`src/rtl/mem_access_unit.sv`:
```
// Load/store unit for the MEM stage: launches one data-memory request per
// access, stalls the pipeline until the memory acknowledges, and returns
// sign/zero-extended load data in the cycle after the acknowledge.
module mem_access_unit (
  input  logic        clk_i,
  input  logic        rst_i,
  input  logic        mem_read_i,
  input  logic        mem_write_i,
  input  logic [2:0]  funct3_i,
  input  logic [31:0] alu_out_i,
  input  logic [31:0] rs2_i,
  output logic        dmem_req_o,
  output logic        dmem_we_o,
  output logic [31:0] dmem_addr_o,
  output logic [31:0] dmem_wdata_o,
  output logic [3:0]  dmem_wstrb_o,
  input  logic        dmem_ack_i,
  input  logic [31:0] dmem_rdata_i,
  output logic        busywait_o,
  output logic [31:0] rd_data_o,
  output logic        access_err_o
);

  typedef enum logic [1:0] {S_IDLE, S_WAIT, S_DONE} state_t;

  state_t      r_state;
  state_t      w_state_next;
  logic        w_busy;
  logic        w_access;
  logic        w_err;
  logic        w_start;
  logic [3:0]  w_strb;
  logic [31:0] w_wdata;
  logic [31:0] w_rd_data;
  logic [7:0]  w_byte;
  logic [15:0] w_half;

  logic        r_req;
  logic        r_we;
  logic [3:0]  r_wstrb;
  logic [31:0] r_addr;
  logic [31:0] r_wdata;
  logic [31:0] r_load_data;
  logic [2:0]  r_f3;
  logic [1:0]  r_off;
  logic        r_is_load;

  // A read and write together is handled as a write (mem_write_i wins below).
  assign w_access = mem_read_i | mem_write_i;

  // Decode illegal sizes and misalignment; raised only for a real access.
  always_comb begin
    w_err = 1'b0;
    if (w_access) begin
      case (funct3_i)
        3'b011, 3'b110, 3'b111: w_err = 1'b1;
        3'b001, 3'b101:         w_err = alu_out_i[0];
        3'b010:                 w_err = (alu_out_i[1:0] != 2'b00);
        default:                w_err = 1'b0;
      endcase
    end
  end

  assign w_start = w_access & ~w_err;

  // Store lane strobes and lane-replicated store data.
  always_comb begin
    w_strb  = 4'b0000;
    w_wdata = rs2_i;
    case (funct3_i[1:0])
      2'b00: begin
        w_strb  = 4'b0001 << alu_out_i[1:0];
        w_wdata = {4{rs2_i[7:0]}};
      end
      2'b01: begin
        w_strb  = 4'b0011 << {alu_out_i[1], 1'b0};
        w_wdata = {2{rs2_i[15:0]}};
      end
      default: begin
        w_strb  = 4'b1111;
        w_wdata = rs2_i;
      end
    endcase
  end

  // FSM state register.
  always_ff @(posedge clk_i) begin
    if (rst_i) r_state <= S_IDLE;
    else       r_state <= w_state_next;
  end

  // Next-state and stall decode; stall is forced low during reset.
  always_comb begin
    w_state_next = r_state;
    w_busy       = 1'b0;
    case (r_state)
      S_IDLE: begin
        if (w_start) begin
          w_busy       = 1'b1;
          w_state_next = S_WAIT;
        end
      end
      S_WAIT: begin
        w_busy = 1'b1;
        if (dmem_ack_i) w_state_next = S_DONE;
      end
      S_DONE:  w_state_next = S_IDLE;
      default: w_state_next = S_IDLE;
    endcase
    if (rst_i) w_busy = 1'b0;
  end

  // Request launch, hold and completion; load data captured only on ack in WAIT.
  always_ff @(posedge clk_i) begin
    if (rst_i) begin
      r_req       <= 1'b0;
      r_we        <= 1'b0;
      r_wstrb     <= 4'b0000;
      r_addr      <= 32'h0;
      r_wdata     <= 32'h0;
      r_load_data <= 32'h0;
      r_f3        <= 3'b000;
      r_off       <= 2'b00;
      r_is_load   <= 1'b0;
    end else if (r_state == S_IDLE && w_start) begin
      r_req     <= 1'b1;
      r_we      <= mem_write_i;
      r_wstrb   <= mem_write_i ? w_strb : 4'b0000;
      r_addr    <= {alu_out_i[31:2], 2'b00};
      r_wdata   <= w_wdata;
      r_f3      <= funct3_i;
      r_off     <= alu_out_i[1:0];
      r_is_load <= ~mem_write_i;
    end else if (r_state == S_WAIT && dmem_ack_i) begin
      r_req       <= 1'b0;
      r_we        <= 1'b0;
      r_wstrb     <= 4'b0000;
      r_load_data <= dmem_rdata_i;
    end
  end

  assign w_byte = r_load_data[{r_off, 3'b000} +: 8];
  assign w_half = r_off[1] ? r_load_data[31:16] : r_load_data[15:0];

  // Load formatting, presented only in DONE and only for loads.
  always_comb begin
    w_rd_data = 32'h0;
    if (r_state == S_DONE && r_is_load) begin
      case (r_f3)
        3'b000:  w_rd_data = {{24{w_byte[7]}}, w_byte};
        3'b001:  w_rd_data = {{16{w_half[15]}}, w_half};
        3'b100:  w_rd_data = {24'h0, w_byte};
        3'b101:  w_rd_data = {16'h0, w_half};
        default: w_rd_data = r_load_data;
      endcase
    end
  end

  assign dmem_req_o   = r_req;
  assign dmem_we_o    = r_we;
  assign dmem_addr_o  = r_addr;
  assign dmem_wdata_o = r_wdata;
  assign dmem_wstrb_o = r_wstrb;
  assign busywait_o   = w_busy;
  assign rd_data_o    = w_rd_data;
  assign access_err_o = w_err;

endmodule

```
`config.mk`:
```
export PLATFORM = asap7
export DESIGN_NAME = mem_access_unit
export DESIGN_NICKNAME = d
export VERILOG_FILES = /design/src/rtl/mem_access_unit.sv
export SDC_FILE = /design/constraint.sdc
export NUM_CORES = 1
export LEC_CHECK = 0
export BUFFER_PORTS_ARGS = -buffer_cell BUFx2_ASAP7_75t_R
export CORE_MARGIN = 1.5
export CORE_UTILIZATION = 52
export CORNER = TC
export CTS_CLUSTER_SIZE = 40
export DETAILED_ROUTE_END_ITERATION = 6
export PLACE_DENSITY = 0.82
export SYNTH_ARGS = -nofsm -noshare
export SYNTH_HDL_FRONTEND = slang
export SYNTH_SLANG_ARGS = --single-unit
```
`constraint.sdc`:
```
# times in ps, capacitances in fF
create_clock -name clk_i -period 305 [get_ports clk_i]
set_input_delay 15.25 -clock clk_i [delete_from_list [all_inputs] [get_ports clk_i]]
set_output_delay 15.25 -clock clk_i [all_outputs]
set_load 1 [all_outputs]
```
`asap7_excerpts/config.mk`:
```
# From asap7/config.mk (excerpt)
# A value set with ?= is a default, which the design's own settings replace.
export DONT_USE_CELLS          = *x1p*_ASAP7* *xp*_ASAP7*
export DONT_USE_CELLS          += SDF* ICG*
export IO_PLACER_H             ?= M4
export IO_PLACER_V             ?= M5
export PLACE_DENSITY ?= 0.60
export MIN_ROUTING_LAYER       ?= M2
export MIN_CLK_ROUTING_LAYER   ?= M4
export MAX_ROUTING_LAYER       ?= M7
```
`asap7_excerpts/tech.lef`:
```
# From asap7/lef/asap7_tech_1x_201209.lef (excerpt)
LAYER M1
  TYPE ROUTING ;
  DIRECTION VERTICAL ;
  PITCH 0.036 ;
  WIDTH 0.018 ;
END M1
LAYER M2
  TYPE ROUTING ;
  DIRECTION HORIZONTAL ;
  WIDTH 0.018 ;
  PITCH 0.045 0.036 ;
END M2
LAYER M3
  TYPE ROUTING ;
  DIRECTION VERTICAL ;
  PITCH 0.036 ;
  WIDTH 0.018 ;
END M3
LAYER M4
  TYPE ROUTING ;
  DIRECTION HORIZONTAL ;
  PITCH 0.048 ;
  WIDTH 0.024 ;
END M4
LAYER M5
  TYPE ROUTING ;
  DIRECTION VERTICAL ;
  PITCH 0.048 ;
  WIDTH 0.024 ;
END M5
LAYER M6
  TYPE ROUTING ;
  DIRECTION HORIZONTAL ;
  PITCH 0.064 ;
  WIDTH 0.032 ;
END M6
LAYER M7
  TYPE ROUTING ;
  DIRECTION VERTICAL ;
  PITCH 0.064 ;
  WIDTH 0.032 ;
  TYPE ROUTING ;
  DIRECTION VERTICAL ;
END M7
# From asap7/lef/asap7sc7p5t_28_R_1x_220121a.lef (excerpt)
SITE asap7sc7p5t
  CLASS CORE ;
  SIZE 0.054 BY 0.270 ;
END asap7sc7p5t
```
`asap7_excerpts/setRC.tcl`:
```
# From asap7/setRC.tcl (excerpt)
# kohm/um and fF/um, for estimates until the routed wires are extracted.
set_layer_rc -layer M2 -resistance 4.62311E-02 -capacitance 1.84542E-01
set_layer_rc -layer M3 -resistance 3.63251E-02 -capacitance 1.53955E-01
set_layer_rc -layer M4 -resistance 2.03083E-02 -capacitance 1.89434E-01
set_layer_rc -layer M5 -resistance 1.93005E-02 -capacitance 1.71593E-01
set_layer_rc -layer M6 -resistance 1.18619E-02 -capacitance 1.76146E-01
set_layer_rc -layer M7 -resistance 1.25311E-02 -capacitance 1.47030E-01
set_wire_rc -signal -resistance 3.23151E-02 -capacitance 1.73323E-01
set_wire_rc -clock -resistance 5.13971E-02 -capacitance 1.44549E-01
```
`asap7_excerpts/cells.lib`:
```
/* Parts of the Liberty data used for synthesis and timing (excerpt, values as in the source). It
   holds, for a selection of cell families, the type with the most total area after synthesis of the
   first run. Some cells of the worst setup path after synthesis of the first run are included. Some
   of that path's arcs have their delay table, with only the index points near the path's slews and
   loads. The other tables are samples, cut to their first index points. Units and nominal
   conditions, the same in each file, are given once. Everything else is left out. */
/* asap7/lib/NLDM/asap7sc7p5t_AO_RVT_TT_nldm_211120.lib.gz */
library (asap7sc7p5t_AO_RVT_TT_nldm_211120) {
  delay_model : table_lookup;
  capacitive_load_unit (1,ff);
  leakage_power_unit : "1pW";
  time_unit : "1ps";
  voltage_unit : "1V";
  nom_temperature : 25;
  nom_voltage : 0.7;
  operating_conditions (PVT_0P7V_25C) {
    process : 1;
    temperature : 25;
    voltage : 0.7;
  }
  lu_table_template (delay_template_7x7_x1) {
    variable_1 : input_net_transition;
    variable_2 : total_output_net_capacitance;
  }
  cell (AOI211x1_ASAP7_75t_R) {
    area : 0.17496;
    pin (Y) {
      direction : output;
      function : "(!A1 * !B * !C) + (!A2 * !B * !C)";
      timing () {
        related_pin : "A1";
        timing_sense : negative_unate;
        timing_type : combinational;
        cell_fall (delay_template_7x7_x1) {
          index_1 ("20, 40");
          index_2 ("0.72, 1.44");
          values ( \
            "17.8272, 22.1262", \
            "21.9207, 26.6168" \
          );
        }
      }
    }
    pin (A1) {
      direction : input;
      capacitance : 0.821352;
    }
    pin (A2) {
      direction : input;
      capacitance : 0.905058;
    }
    pin (B) {
      direction : input;
      capacitance : 0.880672;
    }
    pin (C) {
      direction : input;
      capacitance : 0.96419;
    }
  }
}
/* asap7/lib/NLDM/asap7sc7p5t_INVBUF_RVT_TT_nldm_220122.lib.gz */
library (asap7sc7p5t_INVBUF_RVT_TT_nldm_211120) {
  lu_table_template (delay_template_7x7_x1) {
    variable_1 : input_net_transition;
    variable_2 : total_output_net_capacitance;
  }
  cell (BUFx2_ASAP7_75t_R) {
    area : 0.0729;
    pin (Y) {
      direction : output;
      function : "A";
      timing () {
        related_pin : "A";
        timing_sense : positive_unate;
        timing_type : combinational;
        cell_fall (delay_template_7x7_x1) {
          index_1 ("10, 20");
          index_2 ("1.44, 2.88, 5.76");
          values ( \
            "20.1543, 23.2247, 28.4881", \
            "23.8343, 26.8191, 32.0155" \
          );
        }
      }
    }
    pin (A) {
      direction : input;
      capacitance : 0.534279;
    }
  }
  cell (INVx1_ASAP7_75t_R) {
    area : 0.04374;
    pin (Y) {
      direction : output;
      function : "!A";
      timing () {
        related_pin : "A";
        timing_sense : negative_unate;
        timing_type : combinational;
        cell_rise (delay_template_7x7_x1) {
          index_1 ("10, 20, 40");
          index_2 ("0.72, 1.44, 2.88");
          values ( \
            "8.69936, 11.6159, 17.3129", \
            "11.5932, 15.2686, 21.1646", \
            "15.6899, 20.6986, 28.2361" \
          );
        }
      }
    }
    pin (A) {
      direction : input;
      capacitance : 0.619928;
    }
  }
}
/* asap7/lib/NLDM/asap7sc7p5t_OA_RVT_TT_nldm_211120.lib.gz */
library (asap7sc7p5t_OA_RVT_TT_nldm_211120) {
  lu_table_template (delay_template_7x7_x1) {
    variable_1 : input_net_transition;
    variable_2 : total_output_net_capacitance;
  }
  cell (OA211x2_ASAP7_75t_R) {
    area : 0.11664;
    leakage_power () {
      value : 158.446;
    }
    pin (Y) {
      direction : output;
      function : "(A1 * B * C) + (A2 * B * C)";
      timing () {
        related_pin : "A2";
        timing_sense : positive_unate;
        timing_type : combinational;
        cell_fall (delay_template_7x7_x1) {
          index_1 ("20, 40");
          index_2 ("1.44, 2.88");
          values ( \
            "35.7935, 39.7477", \
            "42.454, 46.3592" \
          );
        }
      }
    }
    pin (A1) {
      direction : input;
      capacitance : 0.488092;
    }
    pin (A2) {
      direction : input;
      capacitance : 0.516908;
    }
    pin (B) {
      direction : input;
      capacitance : 0.393812;
    }
    pin (C) {
      direction : input;
      capacitance : 0.404454;
    }
  }
}
/* asap7/lib/NLDM/asap7sc7p5t_SEQ_RVT_TT_nldm_220123.lib */
library (asap7sc7p5t_SEQ_RVT_TT_nldm_220123) {
  lu_table_template (delay_template_7x7) {
    variable_1 : input_net_transition;
    variable_2 : total_output_net_capacitance;
  }
  power_lut_template (passive_power_template_7x1) {
    variable_1 : input_transition_time;
  }
  cell (DFFHQNx1_ASAP7_75t_R) {
    area : 0.2916;
    leakage_power () {
      value : 229.737;
    }
    pin (QN) {
      direction : output;
      function : "IQN";
      timing () {
        related_pin : "CLK";
        timing_sense : non_unate;
        timing_type : rising_edge;
        cell_fall (delay_template_7x7) {
          index_1 ("5, 10, 20");
          index_2 ("0.72, 1.44");
          values ( \
            "45.3965, 50.6291", \
            "47.1353, 52.3665", \
            "50.4067, 55.6394" \
          );
        }
      }
    }
    pin (CLK) {
      direction : input;
      capacitance : 0.474736;
      internal_power () {
        when : "(!D * !QN)";
        fall_power (passive_power_template_7x1) {
          index_1 ("5, 10");
          values ( \
            "0.573837, 0.570405" \
          );
        }
      }
    }
    pin (D) {
      direction : input;
      capacitance : 0.558822;
    }
    ff (IQN,IQNN) {
      clocked_on : "CLK";
      next_state : "!D";
    }
  }
}
/* asap7/lib/NLDM/asap7sc7p5t_SIMPLE_RVT_TT_nldm_211120.lib.gz */
library (asap7sc7p5t_SIMPLE_RVT_TT_nldm_211120) {
  lu_table_template (delay_template_7x7_x1) {
    variable_1 : input_net_transition;
    variable_2 : total_output_net_capacitance;
  }
  cell (OR2x2_ASAP7_75t_R) {
    area : 0.08748;
    leakage_power () {
      value : 150.186;
    }
    pin (Y) {
      direction : output;
      function : "(A) + (B)";
    }
    pin (A) {
      direction : input;
      capacitance : 0.506717;
    }
    pin (B) {
      direction : input;
      capacitance : 0.520764;
    }
  }
  cell (OR3x1_ASAP7_75t_R) {
    area : 0.08748;
    pin (Y) {
      direction : output;
      function : "(A) + (B) + (C)";
      timing () {
        related_pin : "B";
        timing_sense : positive_unate;
        timing_type : combinational;
        cell_fall (delay_template_7x7_x1) {
          index_1 ("5, 10, 20, 40");
          index_2 ("0.72, 1.44");
          values ( \
            "27.4302, 31.0292", \
            "28.5706, 32.1562", \
            "30.9661, 34.5532", \
            "35.4464, 39.0772" \
          );
        }
      }
    }
    pin (A) {
      direction : input;
      capacitance : 0.591509;
    }
    pin (B) {
      direction : input;
      capacitance : 0.553062;
    }
    pin (C) {
      direction : input;
      capacitance : 0.553348;
    }
  }
}
```
# Yosys cells after proc, flatten, opt, wreduce, memory -nomap -nowiden
# Index checks and enable logic that the tools add are counted.
# word_totals
reg_bits	108
latchBits	0
ramBits	0
mem_bits_ro	0
input_bits	104
output_inout_bits	104
word_cells	63
n_memories	0
# op_classes
add_sub_neg	0
multipliers	0
n_div	0
n_lt_le_gt_ge	0
n_eq_ne	14
n_shift	3
mux	19
bitwise_logic	5
n_reduce_logical	12
# ops
operator	n
32-bit case mux with 4 select lines	1
32-bit case mux with 2 select lines	1
32-bit two-way mux	1
32-bit by 6-bit indexed part select with 8-bit output	1
16-bit two-way mux	1
3-bit == test (second input constant)	5
4-bit two-way mux	3
4-bit case mux with 2 select lines	1
3-bit by 1-bit == test with 1-bit output (second input constant)	2
3-bit by 2-bit == test with 1-bit output (second input constant)	2
1-bit two-way mux	6
2-bit by 1-bit == test with 1-bit output (second input constant)	2
2-bit zero test	2
2-bit two-way mux	2
2-bit != test (second input constant)	2
2-bit case mux with 2 select lines	1
2-bit AND reduction	2
2-bit nonzero test	2
1-bit by 2-bit left shift with 4-bit output (first input constant)	1
2-bit by 2-bit left shift with 4-bit output (first input constant)	1
1-bit logical AND	3
3-bit zero test	1
1-bit NOT	3
1-bit case mux with 3 select lines	1
6 further kinds	6

# Logic depth before layout (Yosys ltp)
# Gate-level depths: netlist of the first run.
# logic_depth
ltp_word	9
ltp_mapped	8
depth_no_buf	5

# Least setup slack after synthesis of the first run
# Ideal clock, no wire load.
# synth_timing
path_type	flip-flop to output port
start	register r_off[1]
end	output port rd_data_o[10]
t_arrival_ps	263.8
required_time_ps	289.8
slack_ps	26.0
path_stages_with_launch	9
n_path_buf	3
cell_sequence	DFFHQNx1 BUFx2 INVx1 BUFx2 AOI211x1 OA211x2 BUFx2 OR3x1 OA211x2
# synth_via
elab_chain_len	3
elab_cells_between_ends	4
classes_between	shift (1); mux (3)
# synth_rtl
element	line	source
start, declared	45	logic [1:0] r_off;
start signal, assigned	132	r_off <= alu_out_i[1:0];
32-bit by 6-bit indexed part select with 8-bit output or 16-bit two-way mux (tied branches)	142, 143	
32-bit case mux with 4 select lines *	149	case (r_f3)
32-bit two-way mux *	148	if (r_state == S_DONE && r_is_load) begin
end, declared	20	output logic [31:0] rd_data_o,
# Every way passes the cells marked *; elsewhere a longest branch is shown, timed or not.

# Worst setup path after layout of the first run
# layout_timing
start	register r_off[1]
end	output port rd_data_o[11]
# The elaborated chain is that of the path after synthesis.

# Cells and area after synthesis of the first run, for the excerpt's cell types
# synth_cell_usage
cell	n	total_area_um2
DFFHQNx1	108	31.493
OA211x2	131	15.280
OR2x2	78	6.823
INVx1	103	4.505
BUFx2	44	3.208
OR3x1	17	1.487
AOI211x1	1	0.175
types not in the excerpt (15)	178	17.015
total	660	79.986

# Cell delays on the worst setup path before layout of the first run
# Ideal clock, no wire load.
# synth_path_start
path_type	flip-flop to output port
launch_clock_arrival_ps	0.0
# synth_path_arcs
cell	pins	edges	input_slew_ps	fanout	load_fF	cell_delay_ps
DFFHQNx1	CLK to QN	rise to fall	0.0	1	0.53	42.3
BUFx2	A to Y	fall to fall	17.1	8	5.30	30.2
INVx1	A to Y	fall to rise	22.2	2	1.09	14.0
BUFx2	A to Y	rise to rise	15.9	10	5.71	30.1
AOI211x1	A1 to Y	rise to fall	28.7	1	0.52	18.4
OA211x2	A2 to Y	fall to fall	25.1	1	0.53	35.0
BUFx2	A to Y	fall to fall	12.5	8	4.43	26.9
OR3x1	B to Y	fall to fall	19.3	1	0.40	29.2
OA211x2	C to Y	fall to fall	10.6	1	1.00	37.6
# synth_capture
t_arrival_ps	263.8
required_time_ps	289.8
slack_ps	26.0

==> results.py, run 1 <==
metrics = {
    "run_status": {
        "status": "finished with violations",
        "violations": "negative setup slack",
    },
    "synthesis": {
        "ys_types": 22,
        "yosys.area.top_type": "DFFHQNx1",
        "ys_seq_elements": 108,
        "synthesis.area_sq_um": 80.0,
        "yosys-top-cells-area": "DFFHQNx1 (39%), OA211x2 (19%), OR2x2 (8.5%)",
        "synth_top_area_frac": 0.394,
        "synthCells": 660,
        "synth-seq-area-share": 0.394,
        "ys.warnings.count": 1,
        "syn-mean-instance-area_sq_um": 0.121,
    },
    "floorplan": {
        "die_width_um": 15.4,
        "die-area_sq_um": 237,
        "core_sq_um": 150,
        "rows": 45,
        "pin_count": 208,
        "die_h_um": 15.4,
        "initial_core_util": 0.532,
    },
    "grt": {
        "grt_max_degree": 46,
        "grt_pass1_vias": 6789,
        "grt_use_total": 0.106,
        "grt_pass1_wl_um": 3340,
        "grt_overflow": 0,
    },
    "routing": {
        "vias": 7146,
        "drt_iter0_drc": 219,
        "avgRoutedWirePerCell_um": 2.07,
        "drc_errors": 0,
        "routed_via_density": 6.90,
        "antenna_left": 0,
        "finalWirelength_um": 2140,
        "first_pass_iters": 4,
    },
    "cells_and_area": {
        "final_nets": 1047,
        "diodes": 0,
        "area_growth_pct": 31.2,
        "drive_gt1_frac": 0.658,
        "fillers": 737,
        "final_util": 0.698,
        "final_area_sq_um": 105,
        "seqCellArea_sq_um": 31.5,
        "multi_input_area_sq_um": 39.7,
    },
    "power": {
        "vdd_drop_max_v": 0.00324,
        "p_leak_nw": 103,
        "p_per_area_nw_per_um2": 9820,
        "power.total_mw": 1.03,
    },
    "flow_run": {
        "cap_viol_max_count": 0,
    },
    "clock_network": {
        "cts_tree": "done",
        "clk_path_buf_depth": 2,
        "clkLatencyLatePin_ps": 67,
        "cts_root_buffer": "BUFx4",
        "clk_pin_slew_worst_paths_ps": 29,
        "clkSinkCount": 108,
        "cts_made_buffers": 9,
        "h-tree-depth": 3,
    },
    "timing": {
        "fin_crit_sh": 1.14,
        "fin_crit_ps": 346,
        "finClkSkew_ps": 5.18,
        "slew_headroom": 0.599,
        "finalSetupTns_ps": -766,
        "finalSetupViolations": 31,
        "rsz0062_at_grt": "yes",
        "max_freq_ghz": 2.89,
        "slew_viol_final": 0,
        "hold_violations": 0,
        "worst_pin_slew_ps": 128,
        "fin_ws_ps": -41.4,
    },
    "place": {
        "io_buffers": 205,
        "place_ws_ps": 24.0,
        "place_area_sq_um": 95.0,
        "place_congestion": 0.580,
        "hpwl_um": 1570,
    },
    "min_path": {
        "min_path_type": "in -> reg",
    },
    "setup_path": {
        "required_ps": 290,
        "cp.arrival_ps": 331,
        "path_max_fanout": 8,
        "crit_type": "reg -> out",
        "endpoint_kind": "output port",
        "start_kind": "flop",
    },
}
[per-layer routing]
metal / part of all wire / wire (um) / vias up / track usage
M3: 0.45 / 967 / 585 / 0.201
M7: 0 / 0 / - / 0
M6: 0 / 0 / 4 / 0
M1: - / - / 2771 / -
M5: 0.066 / 142 / 4 / 0.0508
M2: 0.34 / 726 / 3651 / 0.211
M4: 0.14 / 308 / 131 / 0.0594
[worst max-delay path, cell delays in order (launching register included)]
cell	delay [ps]
DFFHQNx2	74
NAND2x1	16
OA211x2	37
OA211x2	44
OR3x1	34
OA211x2	38
BUFx3	20
[Yosys cell counts]
cell / count
AND2x2: 21
AND3x1: 15
AO21x1: 19
AO22x1: 8
AOI211x1: 1
AOI21x1: 2
BUFx2: 44
BUFx3: 6
BUFx6f: 5
DFFHQNx1: 108
INVx1: 103
NAND2x1: 26
NOR2x1: 27
NOR3x1: 1
OA211x2: 131
OA21x2: 44
OAI21x1: 1
OR2x2: 78
OR3x1: 17
OR3x2: 1
OR4x2: 1
TIELOx1: 1
[cells in the final DEF (no fill, tap or decap), types with 2 or more instances in the layout]
master    instances
BUFx2           281
OA211x2         132
DFFHQNx1        106
INVx1           101
OR2x2            78
OA21x2           44
BUFx3            40
NOR2x1           27
NAND2x1          26
AND2x2           21
AO21x1           18
OR3x1            17
AND3x1           14
BUFx4             9
AO22x1            8
BUFx6f            5
BUFx4f            3
INVx2             2
AOI21x1           2
TIELOx1           2
DFFHQNx2          2
[logic make-up after synthesis]
group,synth area share
compound gates,0.288
buf+inv,0.112
flops,0.394
other cells,0.000547
simple gates,0.206
[flip-flops by register name (all words and copies together) (netlist names)]
name,cells
dmem_req_o,1
r_is_load,1
r_load_data,32
dmem_wstrb_o,4
r_state,2
dmem_addr_o,30
dmem_we_o,1
dmem_wdata_o,32
r_f3,3
r_off,2
[stage by stage]
step | hold WS, ps | instances
6_report | 4.89 | 1036
5_1_grt | 0.398 | 1036
4_1_cts | 0.120 | 1030
3_5_place_dp | 30.3 | 919
3_3_place_gp | 30.6 | 919
2_1_floorplan | 9.96 | 661
[final timing paths]
kind / slack, ps / cells after the start / endpoint / startpoint
min: 5 / 3 / dmem_wdata_o[1] / rs2_i[1]
max reg2reg: 31 / 5 / r_load_data[3] / r_state[1]
min reg2reg: 68 / 1 / r_state[1] / r_state[1]
max: -41 / 6 / rd_data_o[11] / r_off[1]
[power breakdown]
| part | leakage (nW) | internal [mW] | switching [mW] | total, mW |
|---|---|---|---|---|
| registers | 24.3 | 0.475 | 0.0195 | 0.495 |
| clock network | 2.27 | 0.107 | 0.131 | 0.238 |
| logic | 76.6 | 0.161 | 0.136 | 0.298 |
| total | 103 | 0.744 | 0.286 | 1.03 |
[cell type report]
class / instances / area share
Multi-Input combinational cell: 394 / 0.379
Timing Repair Buffer: 325 / 0.235
Inverter: 103 / 0.0432
Tap cell: 90 / 0.0250
Tie cell: 2 / 0.000834
Clock buffer: 14 / 0.0170
Sequential cell: 108 / 0.300
[what timing repair did]
item,in CTS,in global routing
gates resized for setup,31,2
gates cloned,3,0
hold buffers,91,6
setup buffers,3,0
hold endpoints to repair,62,6
pin swaps,29,2
endpoints found under the setup margin,32,32
Note: power is estimated with default switching activity, not from simulation.
==> inputs of run 2 (changes only) <==
--- a/config.mk
+++ b/config.mk
@@ -6,12 +6,14 @@
 export NUM_CORES = 1
 export LEC_CHECK = 0
 export BUFFER_PORTS_ARGS = -buffer_cell BUFx2_ASAP7_75t_R
+export CAP_MARGIN = 20
 export CORE_MARGIN = 1.5
 export CORE_UTILIZATION = 52
 export CORNER = TC
 export CTS_CLUSTER_SIZE = 40
 export DETAILED_ROUTE_END_ITERATION = 6
 export PLACE_DENSITY = 0.82
+export SETUP_SLACK_MARGIN = 20.0
 export SYNTH_ARGS = -nofsm -noshare
 export SYNTH_HDL_FRONTEND = slang
 export SYNTH_SLANG_ARGS = --single-unit
==> run 2 against run 1 <==
Net effect: the flow still finishes with violations (negative setup slack); fmax grew 0.13%; sequential cell count did not move; setup slack gained 0.44 ps; largest cell class unchanged.
==> results.py, run 2 (same netlist as run 1, synthesis figures left out) <==
metrics = {
    "run_status": {
        "status": "finished with violations",
        "violations": "negative setup slack",
    },
    "timing": {
        "fin_crit_ps": 346,
        "slew_viol_final": 0,
        "finalSetupTns_ps": -761,
        "finalSetupViolations": 31,
        "finClkSkew_ps": 5.33,
        "holdWs_ps": 4.89,
        "hold_violations": 0,
        "fin_crit_sh": 1.13,
        "max_freq_ghz": 2.89,
        "worst_pin_slew_ps": 126,
        "fin_ws_ps": -40.9,
        "rsz0062_at_grt": "yes",
        "slew_headroom": 0.607,
    },
    "cells_and_area": {
        "final_cell_mix": "BUFx2 (281), OA211x2 (132), DFFHQNx1 (106)",
        "final_nets": 1047,
        "drive_gt1_frac": 0.658,
        "area_growth_pct": 31.2,
        "final_common_cell": "BUFx2",
        "fillers": 737,
        "diodes": 0,
    },
    "place": {
        "place_congestion": 0.580,
        "hpwl_um": 1570,
        "place_ws_ps": 24.0,
        "io_buffers": 205,
    },
    "setup_path": {
        "path_max_fanout": 8,
        "r2r_cells": 5,
        "crit_type": "reg -> out",
        "cp_cell_sequence": "NAND2x1 > OA211x2 > OA211x2 > OR3x1 > OA211x2 > BUFx3",
        "rrSetupSlack_ps": 33,
        "critical-path-max-stage-delay_ps": 74,
        "r2r-start": "r_state[1]",
        "cp.arrival_ps": 331,
        "required_ps": 290,
        "endpoint_kind": "output port",
        "cpMaxStageDelayCell": "DFFHQNx2",
        "r2r-end": "r_load_data[3]",
        "cp_common_cell": "OA211x2",
        "start_kind": "flop",
    },
    "grt": {
        "grt_use_m3": 0.201,
        "use_m4": 0.0596,
        "grt_overflow": 0,
        "grt_pass1_vias": 6789,
        "grt_use_m2": 0.211,
        "top_usage_layer": "M2",
        "grt_max_degree": 46,
        "grt_use_total": 0.106,
        "grt_pass1_wl_um": 3340,
    },
    "flow_run": {
        "cap_viol_max_count": 0,
    },
    "power": {
        "p_leak_nw": 103,
        "power.total_mw": 1.03,
        "vdd_drop_max_v": 0.00324,
        "p_per_area_nw_per_um2": 9820,
    },
    "min_path": {
        "min_path_type": "in -> reg",
        "hold_depth": 3,
        "hold_start": "rs2_i[1]",
        "whs_endpoint": "dmem_wdata_o[1]",
    },
    "floorplan": {
        "core_sq_um": 150,
        "die_width_um": 15.4,
        "pin_count": 208,
        "die_h_um": 15.4,
        "initial_core_util": 0.532,
        "rows": 45,
        "die-area_sq_um": 237,
    },
    "routing": {
        "routed_via_density": 6.86,
        "antenna_left": 0,
        "avgRoutedWirePerCell_um": 2.07,
        "drt_iter0_drc": 224,
        "dr_wl_m4_um": 308,
        "wl_m3_um": 967,
        "first_pass_iters": 4,
        "vias": 7109,
        "drc_errors": 0,
        "wl_m2_um": 725,
        "finalWirelength_um": 2140,
    },
    "clock_network": {
        "clkSinkCount": 108,
        "clk_pin_slew_worst_paths_ps": 29,
        "cts_tree": "done",
        "clkLatencyLatePin_ps": 67,
        "clk_path_buf_depth": 2,
        "h-tree-depth": 3,
        "cts_root_buffer": "BUFx4",
        "cts_made_buffers": 9,
    },
}
==> run 2: cell counts in the layout (fill, tap and decap cells not counted) <==
Identical to the previous run, type by type.
==> run 2: through the flow <==
stage               instance area, sq um   util  std cells
floorplan                           80.0      -        661
global placement                    95.0  0.632        919
detailed placement                  95.0  0.632        919
CTS                                  104  0.695       1030
global route                         105  0.698       1036
finish                               105  0.698       1036
==> run 2: per-layer routing <==
metal,part of all wire,vias to the layer above
M1,-,2771
M2,0.34,3635
M3,0.45,564
M4,0.14,131
M5,0.065,4
M6,0,4
M7,0,-
==> run 2: timing repair <==
action / in CTS / in global routing
gates resized for setup: 32 / 1
pin swaps: 29 / 2
hold buffers: 91 / 6
gates cloned: 3 / 0
endpoints found under the hold margin: 62 / 6
setup buffers: 3 / 0
endpoints found under the setup margin: 32 / 32
==> run 2: area by class of cell <==
class / count / area (sq um) / share of cell area
multi-input combinational: 394 / 39.7 / 0.379
sequential: 108 / 31.5 / 0.300
timing repair buffer: 325 / 24.6 / 0.235
inverter: 103 / 4.53 / 0.0432
tap: 90 / 2.62 / 0.0250
clock buffer: 14 / 1.78 / 0.0170
tie: 2 / 0.0875 / 0.000834
==> run 2: how the worst max path moves through the flow <==
stage | startpoint | endpoint | depth (start not counted)
after detailed placement | alu_out_i[1] | dmem_addr_o[20] | 7
after CTS | r_off[1] | rd_data_o[11] | 6
after global routing | r_off[1] | rd_data_o[11] | 6
after global placement | alu_out_i[1] | dmem_addr_o[16] | 7
after floorplan | r_off[1] | rd_data_o[10] | 8
final | r_off[1] | rd_data_o[11] | 6
==> run 2: critical path: cells and delay by family, from the launching register on <==
kind                   cells  cell delay [ps]
AO/OA/AOI/OAI              3              119
buffers and inverters      1               19
flip-flops                 1               74
AND/OR/NAND/NOR            2               50
==> run 2: power breakdown <==
| part | switching, mW | total [mW] | internal [mW] |
|---|---|---|---|
| clock network | 0.131 | 0.238 | 0.107 |
| registers | 0.0195 | 0.495 | 0.475 |
| logic | 0.136 | 0.297 | 0.161 |
==> inputs of run 3 (changes only) <==
--- a/config.mk
+++ b/config.mk
@@ -7,12 +7,12 @@
 export LEC_CHECK = 0
 export BUFFER_PORTS_ARGS = -buffer_cell BUFx2_ASAP7_75t_R
 export CAP_MARGIN = 20
-export CORE_MARGIN = 1.5
-export CORE_UTILIZATION = 52
+export CORE_MARGIN = 1
+export CORE_UTILIZATION = 45
 export CORNER = TC
 export CTS_CLUSTER_SIZE = 40
 export DETAILED_ROUTE_END_ITERATION = 6
-export PLACE_DENSITY = 0.82
+export PLACE_DENSITY = 0.73
 export SETUP_SLACK_MARGIN = 20.0
 export SYNTH_ARGS = -nofsm -noshare
 export SYNTH_HDL_FRONTEND = slang
==> run 3 against run 2 <==
Net effect: clock skew is 0.73 ps lower; sequential cell count stayed put; global-route usage down 0.25 points; largest power group unchanged; combinational power hardly changed; sequential power hardly changed; the run still ends with negative setup slack unresolved; wire length fell by 6.3%; clock power is 31% higher; die area down 0.91%; non-clock buffer count grew 4; critical path type unchanged; core utilization down 9.1 points.
==> results.py, run 3 (same netlist as run 1, synthesis figures left out) <==
metrics = {
    "setup_path": {
        "r2r_cells": 5,
        "required_ps": 290,
        "crit_type": "reg -> out",
        "start_kind": "flop",
        "rrSetupSlack_ps": 46,
        "r2r-end": "r_load_data[16]",
        "cp.arrival_ps": 327,
        "path_max_fanout": 8,
        "cp-startpoint": "r_off[1]",
        "r2r-start": "r_state[1]",
        "endpoint_kind": "output port",
    },
    "timing": {
        "finalSetupViolations": 31,
        "hold_violations": 0,
        "fin_crit_sh": 1.12,
        "rsz0062_at_grt": "yes",
        "worst_pin_slew_ps": 105,
        "finClkSkew_ps": 4.60,
        "slew_headroom": 0.671,
        "slew_viol_final": 0,
        "fin_ws_ps": -37.0,
        "finalSetupTns_ps": -758,
        "max_freq_ghz": 2.92,
        "fin_crit_ps": 342,
    },
    "clock_network": {
        "cts_root_buffer": "BUFx4",
        "clkLatencyLatePin_ps": 67,
        "clk_path_buf_depth": 2,
        "clk_pin_slew_worst_paths_ps": 32,
        "h-tree-depth": 3,
        "clkSinkCount": 108,
        "cts_tree": "done",
        "cts_made_buffers": 9,
    },
    "cells_and_area": {
        "final_common_cell": "BUFx2",
        "final_cells": 1050,
        "fillers": 925,
        "area_growth_pct": 33.4,
        "diodes": 0,
        "final_area_sq_um": 107,
        "final_cell_mix": "BUFx2 (284), OA211x2 (132), DFFHQNx1 (106)",
        "drive_gt1_frac": 0.663,
        "final_nets": 1051,
    },
    "min_path": {
        "hold_start": "rs2_i[3]",
        "whs_endpoint": "dmem_wdata_o[3]",
        "hold_depth": 3,
        "min_path_type": "in -> reg",
    },
    "place": {
        "place_area_sq_um": 95.2,
        "hpwl_um": 1420,
        "dp.cells": 927,
        "place_congestion": 0.575,
        "io_buffers": 205,
    },
    "routing": {
        "avgRoutedWirePerCell_um": 1.91,
        "wl_m2_um": 751,
        "antenna_left": 0,
        "wl_m3_um": 891,
        "drt_iter0_drc": 171,
        "dr_wl_m4_um": 252,
        "routed_via_density": 6.50,
        "vias": 6825,
        "first_pass_iters": 4,
        "finalWirelength_um": 2010,
        "drc_errors": 0,
    },
    "floorplan": {
        "pin_count": 208,
        "core_sq_um": 176,
        "die-area_sq_um": 235,
        "die_h_um": 15.3,
        "initial_core_util": 0.455,
        "die_width_um": 15.3,
        "rows": 49,
    },
    "run_status": {
        "violations": "negative setup slack",
        "status": "finished with violations",
    },
    "flow_run": {
        "cap_viol_max_count": 0,
    },
    "power": {
        "vdd_drop_max_v": 0.00310,
        "p_per_area_nw_per_um2": 10400,
        "power.total_mw": 1.10,
        "p_leak_nw": 106,
    },
    "grt": {
        "grt_overflow": 0,
        "grt_use_total": 0.104,
        "grt_pass1_wl_um": 3120,
        "grt_max_degree": 53,
        "grt_pass1_vias": 6555,
    },
}
[run 3: changes by cell type in the layout (fill, tap and decap cells not counted)]
cell,before,now
BUFx3,40,38
BUFx2,281,284
NAND2x1,26,25
AND3x4,1,2
BUFx10,0,3
INVx1,101,100
BUFx12f,0,1
INVx6,0,1
BUFx24,1,2
NAND2x2,0,1
AND3x1,14,13
BUFx6f,5,4
INVx2,2,3
[run 3: routing by layer]
metal  vias up  global-route usage  share of wire
M1        2781                   -              -
M2        3474               0.225           0.37
M3         460               0.193           0.44
M4         110              0.0520           0.13
M5           0              0.0416          0.055
M6           0                   0              0
M7           -                   0              0
[run 3: report_power, final]
part | switching [mW] | internal [mW]
combinational | 0.134 | 0.164
clock | 0.144 | 0.168
sequential | 0.0195 | 0.475
[run 3: critical path, cell delays in order (launching register included)]
cell,delay (ps)
DFFHQNx2,74
NAND2x1,15
OA211x2,37
OA211x2,44
OR3x1,32
OA211x2,36
BUFx3,19
[run 3: worst max-delay path by stage]
stage               slack, ps          endpoint  cells past startpoint
floorplan                  26     rd_data_o[10]                      8
global placement           29  dmem_wdata_o[27]                      7
detailed placement         28  dmem_wdata_o[25]                      7
CTS                       -40     rd_data_o[11]                      6
global route              -49      rd_data_o[9]                      6
finish                    -37      rd_data_o[8]                      6
[run 3: cell type report]
cell class	count	area [sq um]	share of cell area
clock buffer	15	2.52	0.0236
clock inverter	1	0.117	0.00109
inverter	103	4.55	0.0426
multi-input combinational	394	39.9	0.374
sequential	108	31.5	0.296
tap	98	2.86	0.0268
tie	2	0.0875	0.000820
timing repair buffer	329	25.1	0.235
[run 3: per-stage QoR]
stage                      util  setup WS (ps)  hold slack (ps)
after global routing      0.607          -48.7            0.169
after floorplan               -           26.0             9.96
after global placement    0.542           28.7             30.4
after CTS                 0.601          -39.9            0.503
final                     0.607          -37.0             3.91
after detailed placement  0.542           27.6             30.5
[run 3: what timing repair did]
item,in CTS,in global routing
setup buffers,1,2
cloned,1,0
hold endpoints to repair,68,6
endpoints found under the setup margin,32,32
hold buffers,97,6
pin swaps,35,4
resized for setup,29,11
